File: src/rtl/addr_decode_ctrl.sv
// Registered address decoder / slave-select controller for the peripheral bus.
// Decodes the top SEL_BITS of a requested address into a one-hot slave select.
// The select is held until that slave reports ready. Unmapped slots raise
// dec_err, and stalled transactions are aborted with timeout_err.
//
// state     | meaning
// ----------+---------------------------------------------------------------
// ST_IDLE   | no transaction; S_sel low; req/input_addr are decoded
// ST_ACTIVE | slave selected; waiting for its ready or for the timeout
// ST_ERR    | single dec_err cycle; a req here is decoded as in ST_IDLE
module addr_decode_ctrl #(
  parameter int ADDR_W     = 8,
  parameter int SEL_BITS   = 3,
  parameter int NUM_SLAVES = 8,
  parameter int TIMEOUT    = 16
) (
  input  logic                  clk,
  input  logic                  reset,
  input  logic                  req,
  input  logic [ADDR_W-1:0]     input_addr,
  input  logic [NUM_SLAVES-1:0] s_ready,
  output logic [NUM_SLAVES-1:0] S_sel,
  output logic                  busy,
  output logic                  done,
  output logic                  dec_err,
  output logic                  timeout_err,
  output logic [ADDR_W-1:0]     err_addr
);

  localparam int CNT_W = (TIMEOUT > 0) ? $clog2(TIMEOUT + 1) : 1;
  localparam logic [CNT_W-1:0] CNT_LAST = (TIMEOUT > 0) ? CNT_W'(TIMEOUT - 1) : '0;
  localparam logic [CNT_W-1:0] CNT_MAX  = '1;

  typedef enum logic [1:0] {
    ST_IDLE   = 2'd0,
    ST_ACTIVE = 2'd1,
    ST_ERR    = 2'd2
  } state_t;

  state_t                state_q, state_d;
  logic [NUM_SLAVES-1:0] sel_d;
  logic                  busy_d, done_d, dec_err_d, timeout_err_d;
  logic [ADDR_W-1:0]     err_addr_d;
  logic [ADDR_W-1:0]     addr_q, addr_d;
  logic [CNT_W-1:0]      cnt_q, cnt_d;

  logic [SEL_BITS-1:0]   idx;
  logic                  idx_mapped;
  logic [NUM_SLAVES-1:0] idx_onehot;
  logic                  sel_ready;
  logic                  cnt_expired;

  assign idx         = input_addr[ADDR_W-1 -: SEL_BITS];
  assign idx_mapped  = ({1'b0, idx} < (SEL_BITS + 1)'(NUM_SLAVES));
  assign idx_onehot  = NUM_SLAVES'(1) << idx;
  // S_sel itself holds the latched slave index as a one-hot mask.
  assign sel_ready   = |(s_ready & S_sel);
  assign cnt_expired = (TIMEOUT > 0) && (cnt_q == CNT_LAST);

  // Next-state and next-output decode; outputs are registered below.
  always_comb begin
    state_d       = state_q;
    sel_d         = S_sel;
    done_d        = 1'b0;
    dec_err_d     = 1'b0;
    timeout_err_d = 1'b0;
    err_addr_d    = err_addr;
    addr_d        = addr_q;
    cnt_d         = cnt_q;

    case (state_q)
      // ERR always leaves after one cycle; a req in that cycle is taken so
      // back-to-back requests behave the same after any pulse.
      ST_IDLE, ST_ERR: begin
        state_d = ST_IDLE;
        sel_d   = '0;
        if (req) begin
          if (idx_mapped) begin
            state_d = ST_ACTIVE;
            sel_d   = idx_onehot;
            addr_d  = input_addr;
            cnt_d   = '0;
          end else begin
            state_d    = ST_ERR;
            dec_err_d  = 1'b1;
            err_addr_d = input_addr;
          end
        end
      end
      ST_ACTIVE: begin
        // Ready takes priority over an expiring timeout on the same edge.
        if (sel_ready) begin
          state_d = ST_IDLE;
          sel_d   = '0;
          done_d  = 1'b1;
          cnt_d   = '0;
        end else if (cnt_expired) begin
          state_d       = ST_IDLE;
          sel_d         = '0;
          timeout_err_d = 1'b1;
          err_addr_d    = addr_q;
          cnt_d         = '0;
        end else if (cnt_q != CNT_MAX) begin
          cnt_d = cnt_q + CNT_W'(1);
        end
      end
      default: begin
        state_d = ST_IDLE;
        sel_d   = '0;
      end
    endcase

    busy_d = (state_d == ST_ACTIVE) || (state_d == ST_ERR);
  end

  // State, counter and registered outputs with synchronous reset.
  always_ff @(posedge clk) begin
    if (reset) begin
      state_q     <= ST_IDLE;
      S_sel       <= '0;
      busy        <= 1'b0;
      done        <= 1'b0;
      dec_err     <= 1'b0;
      timeout_err <= 1'b0;
      err_addr    <= '0;
      addr_q      <= '0;
      cnt_q       <= '0;
    end else begin
      state_q     <= state_d;
      S_sel       <= sel_d;
      busy        <= busy_d;
      done        <= done_d;
      dec_err     <= dec_err_d;
      timeout_err <= timeout_err_d;
      err_addr    <= err_addr_d;
      addr_q      <= addr_d;
      cnt_q       <= cnt_d;
    end
  end

endmodule
File: config.mk
export PLATFORM = ihp-sg13g2
export DESIGN_NAME = addr_decode_ctrl
export DESIGN_NICKNAME = d
export VERILOG_FILES = /design/src/rtl/addr_decode_ctrl.sv
export SDC_FILE = /design/constraint.sdc
export NUM_CORES = 1
export LEC_CHECK = 0
export ABC_AREA = 0
export BUFFER_PORTS_ARGS = -buffer_cell sg13g2_buf_2
export CORE_MARGIN = 25
export CORE_UTILIZATION = 45
export DETAILED_ROUTE_END_ITERATION = 8
export PLACE_DENSITY_LB_ADDON = 0.3
export SLEW_MARGIN = 5
export SYNTH_ARGS = -nofsm -noshare
export SYNTH_HDL_FRONTEND = slang
export SYNTH_SLANG_ARGS = --single-unit
File: constraint.sdc
create_clock -name clk -period 1.25 [get_ports clk]
set_input_delay 0 -clock clk [delete_from_list [all_inputs] [get_ports clk]]
set_output_delay 0 -clock clk [all_outputs]
set_load 0.05 [all_outputs]
==> results of run 1 <==
final timing paths:
path,slack [ns],from,endpoint,cells after the start
hold / removal,0.03,input_addr[6],addr_q[6],3
hold reg to reg,0.30,addr_q[6],addr_q[6],2
setup reg to reg,0.11,cnt_q[0],err_addr[0],4
setup / recovery,0.11,cnt_q[0],err_addr[0],4
cells by family (layout without fill, tap and decap cells):
group	Yosys count	in the layout	synth area share, %
multiplexers	8	8	5.33
AND/OR/NAND/NOR	70	70	22.9
other	2	33	0.533
buffers and inverters	11	66	2.66
AO/OA/AOI/OAI	28	28	11.0
flip-flops	32	32	57.5
per-stage QoR:
| stage | std cells | area [µm²] | util, % |
|---|---|---|---|
| final | 237 | 3550 | 60.8 |
| after global routing | 237 | 3550 | 60.8 |
| after CTS | 237 | 3550 | 60.8 |
| after detailed placement | 220 | 3290 | 56.3 |
| after global placement | 220 | 3290 | 56.3 |
| after floorplan | 182 | 2950 | - |
registers in the layout, summed over array words and instances (netlist names):
name         count
S_sel            8
addr_q           8
cnt_q            5
done             1
err_addr         8
state_q          1
timeout_err      1
cell usage in the layout (no fill, tap or decap), types with 5 or more instances in the layout:
cell and instances:
buf_1 7, mux2_1 8, nand2_1 23, nor2b_1 16, dfrbpq_1 32, dlygate4sd3_1 8, nand3_1 7, a21oi_1 12
a21o_1 8, buf_2 37, inv_1 5, tiehi 32, nor3_1 5, buf_4 9
cell type report:
cell class	count	area, µm²	area share (%)
Inverter	5	27.2	0.766
Clock buffer	9	131	3.68
Sequential cell	32	1570	44.1
Multi-Input combinational cell	106	1070	30.1
Tie cell	33	240	6.74
Timing Repair Buffer	52	517	14.6
worst max-delay path, cell delays in order (launching register included):
cell,delay (ns)
dfrbpq_1,0.23
and4_1,0.17
nand4_1,0.16
nor2_2,0.24
mux2_1,0.21
power by group through the flow:
stage | clock network (µW) | registers [µW] | logic, µW
finish | 491 | 1430 | 149
global route | 555 | 1430 | 165
detailed placement | 0 | 1440 | 131
global placement | 0 | 1440 | 129
CTS | 506 | 1430 | 146
floorplan | 0 | 1450 | 72.8
layer usage:
layer / global-route usage, % / vias up
Metal1: - / 688
Metal5: 0 / -
Metal3: 8.02 / 10
Metal2: 11.1 / 541
Metal4: 0 / 0
synthesized netlist by cell type (2+ instances only):
cell type / n / area share [%]
a21o_1: 8 / 3.7
a21oi_1: 12 / 4.0
a221oi_1: 2 / 1.1
a22oi_1: 4 / 1.6
and3_1: 3 / 1.4
and4_1: 2 / 1.1
buf_1: 5 / 1.3
dfrbpq_1: 32 / 58
inv_1: 5 / 1.0
mux2_1: 8 / 5.3
nand2_1: 23 / 6.1
nand2b_1: 2 / 0.67
nand3_1: 7 / 2.3
nor2_1: 3 / 0.80
nor2b_1: 16 / 5.3
nor3_1: 5 / 1.7
nor4_1: 4 / 1.6
o21ai_1: 2 / 0.67
what timing repair did:
item	CTS	global route
endpoints found under the hold margin	8	0
hold buffers	8	0
setup buffers	0	0
==> reports/results.tsv, run 1 <==
metric	value	unit
yosysSeqAreaShare	57.5	%
wl_per_cell	22.0	µm
synth-seq-cells	32	
antenna_found_initial	0	
p_clk_share	23.7	%
p_leak	0.160	µW
die_x	128	µm
pwr-share-seq	69.1	%
h-tree-depth	3	
pre_cts_ws	0.122	ns
via_count	1239	
switchingPower	329	µW
dieArea	16300	µm²
clk_latency	0.22	ns
top_layer	Metal4	
ios	39	
max_freq	0.881	GHz
required	1.35	ns
setup_viol	0	
drive_gt1_share	20.3	%
worstHoldPathType	in -> reg	
synth.distinct_cells	26	
grt_pass1_wl	8220	µm
root_buffer	buf_4	
numClockSinks	32	
rows	20	
fillers	308	
synth.avg_cell_area	18.0	µm²
firstDrtPassIters	4	
grt_max_degree	9	
hpwl	4100	µm
wl_metal2	2610	µm
syn2layout_area_growth	30.4	%
tightest_slew	0.229	ns
p_int	1740	µW
die_h	128	µm
finClkSkew	0.00314	ns
hold_viol	0	
grt_setup_unrepaired	no	
gp_congestion	0.520	
drt_first_iter_violations	46	
ys_dominant_reg_cell	dfrbpq_1	
grt_pass1_vias	1368	
postRouteAntennaNets	0	
cp-end-kind	flip-flop	
drc	0	
p_total	2070	µW
period_share	90.8	%
start_kind	flip-flop	
netSwitchingFraction	15.9	%
metal4_length	30	µm
numCtsBuffers	9	
taps	0	
synth_area	2730	µm²
path_class	reg -> reg	
setup-tns-final	0	ns
maxCapViolations	0	
cts_buffer_depth	2	
power_density	583	nW/µm²
crit_fanout	8	
drt_wl_total	5210	µm
clk_pin_slew	0.04	ns
syn_inst	151	
max_slew_margin	90.9	%
wl_metal3	2560	µm
pwr-share-comb	7.2	%
period_minus_slack	1.14	ns
cts-resized-gates	0	
final_max_slew_viol_count	0	
final_nets	258	
yosys_warnings	1	
cts_tree	done	
avgViaCountPerCell	5.23	
diodes	0	
overflow	0	
initial_core_util	46.6	%
core_area	5840	µm²
grt_usage	4.69	%
whs	0.0312	ns
worst_slack	0.115	ns
drv_fanout	0	
arrival	1.23	ns
io_buffers	37	
peakVddDrop	3.79	mV
status	finished clean	
(Power assumes the default switching activity.)
==> inputs of run 2 (changes only) <==
--- a/config.mk
+++ b/config.mk
@@ -7,8 +7,9 @@
 export LEC_CHECK = 0
 export ABC_AREA = 0
 export BUFFER_PORTS_ARGS = -buffer_cell sg13g2_buf_2
+export CORE_ASPECT_RATIO = 0.75
 export CORE_MARGIN = 25
-export CORE_UTILIZATION = 45
+export CORE_UTILIZATION = 53
 export DETAILED_ROUTE_END_ITERATION = 8
 export PLACE_DENSITY_LB_ADDON = 0.3
 export SLEW_MARGIN = 5
==> reports/results.tsv, run 2 (same netlist as run 1, synthesis figures left out) <==
metric	value	unit
status	finished clean	
fillers	228	
peakVddDrop	5.01	mV
finClkSkew	0.00243	ns
postRouteAntennaNets	0	
p_clk_share	23.4	%
wl_metal3	2440	µm
numClockSinks	32	
p_leak	0.109	µW
grt_setup_unrepaired	no	
initial_core_util	54.9	%
grt_usage	5.22	%
drv_fanout	0	
core_area	4960	µm²
max_slew_margin	90.4	%
die_h	112	µm
power_density	582	nW/µm²
rows	16	
hold_viol	0	
switchingPower	321	µW
pwr-share-seq	69.4	%
required	1.35	ns
crit_fanout	8	
min_from	req	
cts_tree	done	
p_int	1740	µW
netSwitchingFraction	15.6	%
setup_viol	0	
worstHoldPathType	in -> reg	
dieArea	14900	µm²
metal4_length	125	µm
utilization	71.3	%
whs_path_depth	3	
drc	0	
maxCapViolations	0	
grt_max_degree	9	
max_freq	0.858	GHz
wl_per_cell	22.7	µm
grt_pass1_vias	1324	
overflow	0	
path_class	reg -> reg	
critPathMaxStageDelay	0.25	ns
setup-tns-final	0	ns
start_kind	flip-flop	
r2r_cells	4	
firstDrtPassIters	4	
cts_buffer_depth	2	
root_buffer	buf_4	
h-tree-depth	3	
cp-end-kind	flip-flop	
gp_congestion	0.510	
clk_latency	0.21	ns
numCtsBuffers	9	
path_cells	and4_1 > nand4_1 > nor2_2 > mux2_1	
grt_pass1_wl	8400	µm
final_max_slew_viol_count	0	
taps	0	
drive_gt1_share	21.2	%
avgViaCountPerCell	5.36	
hpwl	4320	µm
arrival	1.26	ns
period_share	93.2	%
p_total	2060	µW
via_count	1265	
clk_pin_slew	0.04	ns
period_minus_slack	1.17	ns
reg_top3	S_sel (8), addr_q (8), err_addr (8)	
wl_metal2	2780	µm
ios	39	
whs_endpoint	state_q[0]	
cts_setup_buffers	0	
worst_slack	0.0845	ns
startpoint	cnt_q[2]	
diodes	0	
tightest_slew	0.241	ns
r2r_start	cnt_q[2]	
layout_common_cells	38 x buf_2, 32 x tiehi, 31 x dfrbpq_1	
antenna_found_initial	0	
pwr-share-comb	7.2	%
drt_wl_total	5350	µm
pre_cts_ws	0.119	ns
r2r_setup_slack	0.08	ns
cpMaxStageDelayCell	nor2_2	
mostFrequentLayoutCell	buf_2	
die_x	133	µm
final_nets	257	
syn2layout_area_growth	29.9	%
whs	0.0137	ns
r2r_end	err_addr[5]	
drt_first_iter_violations	140	
io_buffers	37	
## run 2: changes by cell type in the layout (fill, tap and decap cells not counted)
cell | before | now
dlygate4sd3_1 | 8 | 7
dfrbpq_2 | 0 | 1
buf_2 | 37 | 38
dfrbpq_1 | 32 | 31
buf_1 | 7 | 6
## run 2: worst max-delay path: cells and delay by family (launching register included)
family / cells / cell delay [ns]
AND/OR/NAND/NOR: 3 / 0.62
multiplexers: 1 / 0.21
flip-flops: 1 / 0.22
## run 2: final cells by class
| cell class | instances | area [µm²] | area share, % |
|---|---|---|---|
| inverter | 5 | 27.2 | 0.769 |
| clock buffer | 9 | 131 | 3.69 |
| multi-input combinational | 106 | 1070 | 30.2 |
| sequential | 32 | 1570 | 44.3 |
| tie | 33 | 240 | 6.77 |
| timing repair buffer | 51 | 503 | 14.2 |
## run 2: how the worst max path moves through the flow
stage | cells after the start | endpoint | slack, ns
6_report | 4 | err_addr[5] | 0.08
5_1_grt | 4 | err_addr[1] | 0.01
4_1_cts | 5 | addr_q[7] | 0.03
3_5_place_dp | 4 | err_addr[1] | 0.12
3_3_place_gp | 4 | err_addr[4] | 0.15
2_1_floorplan | 4 | err_addr[0] | 0.12
## run 2: metal layers
metal / up-vias / part of all wire, % / GRT usage [%]
Metal5: - / 0.22 / 0
Metal4: 2 / 2.3 / 0
Metal3: 26 / 46 / 8.29
Metal2: 552 / 52 / 13.2
Metal1: 685 / - / -
## run 2: timing repair
item                                    CTS  global route
endpoints found under the setup margin    0             1
hold buffers                              7             0
gates resized for setup                   0             2
hold endpoints to repair                  7             0
## run 2: metrics by stage
stage	cells	area, µm²
final	236	3540
after global routing	236	3540
after CTS	236	3540
after detailed placement	220	3290
after global placement	220	3290
after floorplan	182	2950
## run 2: power by group through the flow
stage,Combinational (µW),Clock (µW),Sequential [µW]
floorplan,72.8,0,1450
global placement,127,0,1440
detailed placement,132,0,1440
CTS,146,496,1430
global route,165,539,1430
finish,149,483,1430
==> inputs of run 3 (changes only) <==
--- a/config.mk
+++ b/config.mk
@@ -7,9 +7,8 @@
 export LEC_CHECK = 0
 export ABC_AREA = 0
 export BUFFER_PORTS_ARGS = -buffer_cell sg13g2_buf_2
-export CORE_ASPECT_RATIO = 0.75
 export CORE_MARGIN = 25
-export CORE_UTILIZATION = 53
+export CORE_UTILIZATION = 57
 export DETAILED_ROUTE_END_ITERATION = 8
 export PLACE_DENSITY_LB_ADDON = 0.3
 export SLEW_MARGIN = 5
==> constraint.sdc (replaced) <==
create_clock -name clk -period 1.5 [get_ports clk]
set_input_delay 0 -clock clk [delete_from_list [all_inputs] [get_ports clk]]
set_output_delay 0 -clock clk [all_outputs]
set_load 0.05 [all_outputs]
==> reports/results.tsv, run 3 (same netlist as run 1, synthesis figures left out) <==
metric	value	unit
cts_setup_buffers	0	
status	finished clean	
via_count	1336	
clk_latency	0.23	ns
reg_top3	S_sel (8), addr_q (8), err_addr (8)	
avgViaCountPerCell	5.57	
final_max_slew_viol_count	0	
crit_fanout	8	
initial_core_util	61.8	%
numClockSinks	32	
top_layer	Metal4	
syn2layout_area_growth	30.4	%
final_nets	261	
root_buffer	buf_2	
drive_gt1_share	20.0	%
hpwl	4510	µm
grt_setup_unrepaired	no	
pre_cts_ws	0.360	ns
max_slew_margin	90.5	%
drc	0	
setup_viol	0	
max_freq	0.807	GHz
taps	0	
arrival	1.34	ns
gp_congestion	0.509	
die_x	119	µm
peakVddDrop	2.74	mV
firstDrtPassIters	4	
core_area	4410	µm²
mostFrequentLayoutCell	buf_2	
drv_fanout	0	
start_kind	flip-flop	
power_density	456	nW/µm²
grt_usage	5.96	%
worstHoldPathType	in -> reg	
wl_metal2	3000	µm
hold_viol	0	
drt_wl_total	5800	µm
worst_slack	0.261	ns
postRouteAntennaNets	0	
grt_max_degree	9	
maxCapViolations	0	
dieArea	14200	µm²
period_minus_slack	1.24	ns
cts_buffer_depth	2	
diodes	0	
clk_pin_slew	0.06	ns
io_buffers	37	
drt_first_iter_violations	166	
wl_per_cell	24.2	µm
postCtsHoldBufs	11	
setup-tns-final	0	ns
antenna_found_initial	0	
critPathMaxStageDelay	0.39	ns
rows	17	
layout_common_cells	46 x buf_2, 32 x dfrbpq_1, 32 x tiehi	
cpLargestDelayFamily	buffers and inverters	
cpMaxStageDelayCell	dlygate4sd3_1	
finClkSkew	0.0123	ns
metal4_length	391	µm
wl_metal3	2410	µm
die_h	119	µm
required	1.60	ns
p_leak	0.0747	µW
cts_tree	done	
grt_pass1_vias	1366	
grt_pass1_wl	9060	µm
h-tree-depth	3	
overflow	0	
path_cells	nand2b_1 > buf_1 > nand2_1 > a21oi_1 > dlygate4sd3_1	
path_class	reg -> reg	
tightest_slew	0.237	ns
ios	39	
period_share	82.6	%
cts-resized-gates	0	
cp_num_buf_inv	2	
numCtsBuffers	9	
cp-end-kind	flip-flop	
run 3: worst reg2reg max path, stage by stage, from the launching register on:
cell and delay [ns]:
dfrbpq_1 0.28, nand2b_1 0.12, buf_1 0.16, nand2_1 0.08, a21oi_1 0.09, dlygate4sd3_1 0.39
run 3: per-stage QoR:
step | instance area (µm²) | total power (µW) | utilization [%] | std cells | hold slack (ns)
after floorplan | 2950 | 1270 | - | 182 | 0.106
after detailed placement | 3290 | 1310 | 74.6 | 220 | 0.177
final | 3550 | 1620 | 80.5 | 240 | 0.0498
after global placement | 3290 | 1310 | 74.6 | 220 | 0.170
after CTS | 3550 | 1620 | 80.5 | 240 | 0.0294
after global routing | 3550 | 1680 | 80.5 | 240 | 0.0326
run 3: area by class of cell:
| cell class | count | area [µm²] |
|---|---|---|
| multi-input combinational | 106 | 1070 |
| inverter | 5 | 27.2 |
| timing repair buffer | 55 | 566 |
| fill | 179 | 858 |
| sequential | 32 | 1570 |
| clock buffer | 9 | 81.6 |
| tie | 33 | 240 |
run 3: final timing paths:
| kind | from | endpoint | slack (ns) | cells after the start |
|---|---|---|---|---|
| hold / removal | reset | S_sel[4] | 0.05 | 3 |
| setup / recovery | state_q[0] | addr_q[1] | 0.26 | 5 |
| hold reg to reg | addr_q[5] | addr_q[5] | 0.31 | 2 |
| setup reg to reg | state_q[0] | addr_q[1] | 0.26 | 5 |
run 3: where the power goes:
group | switching [µW] | internal [µW]
registers | 10.7 | 1180
logic | 76.9 | 55.8
clock network | 183 | 118
total | 271 | 1350
run 3: routing by layer:
layer,up-vias,global-route usage (%)
Metal5,-,0
Metal4,0,0.165
Metal3,78,8.64
Metal2,566,15.9
Metal1,692,-
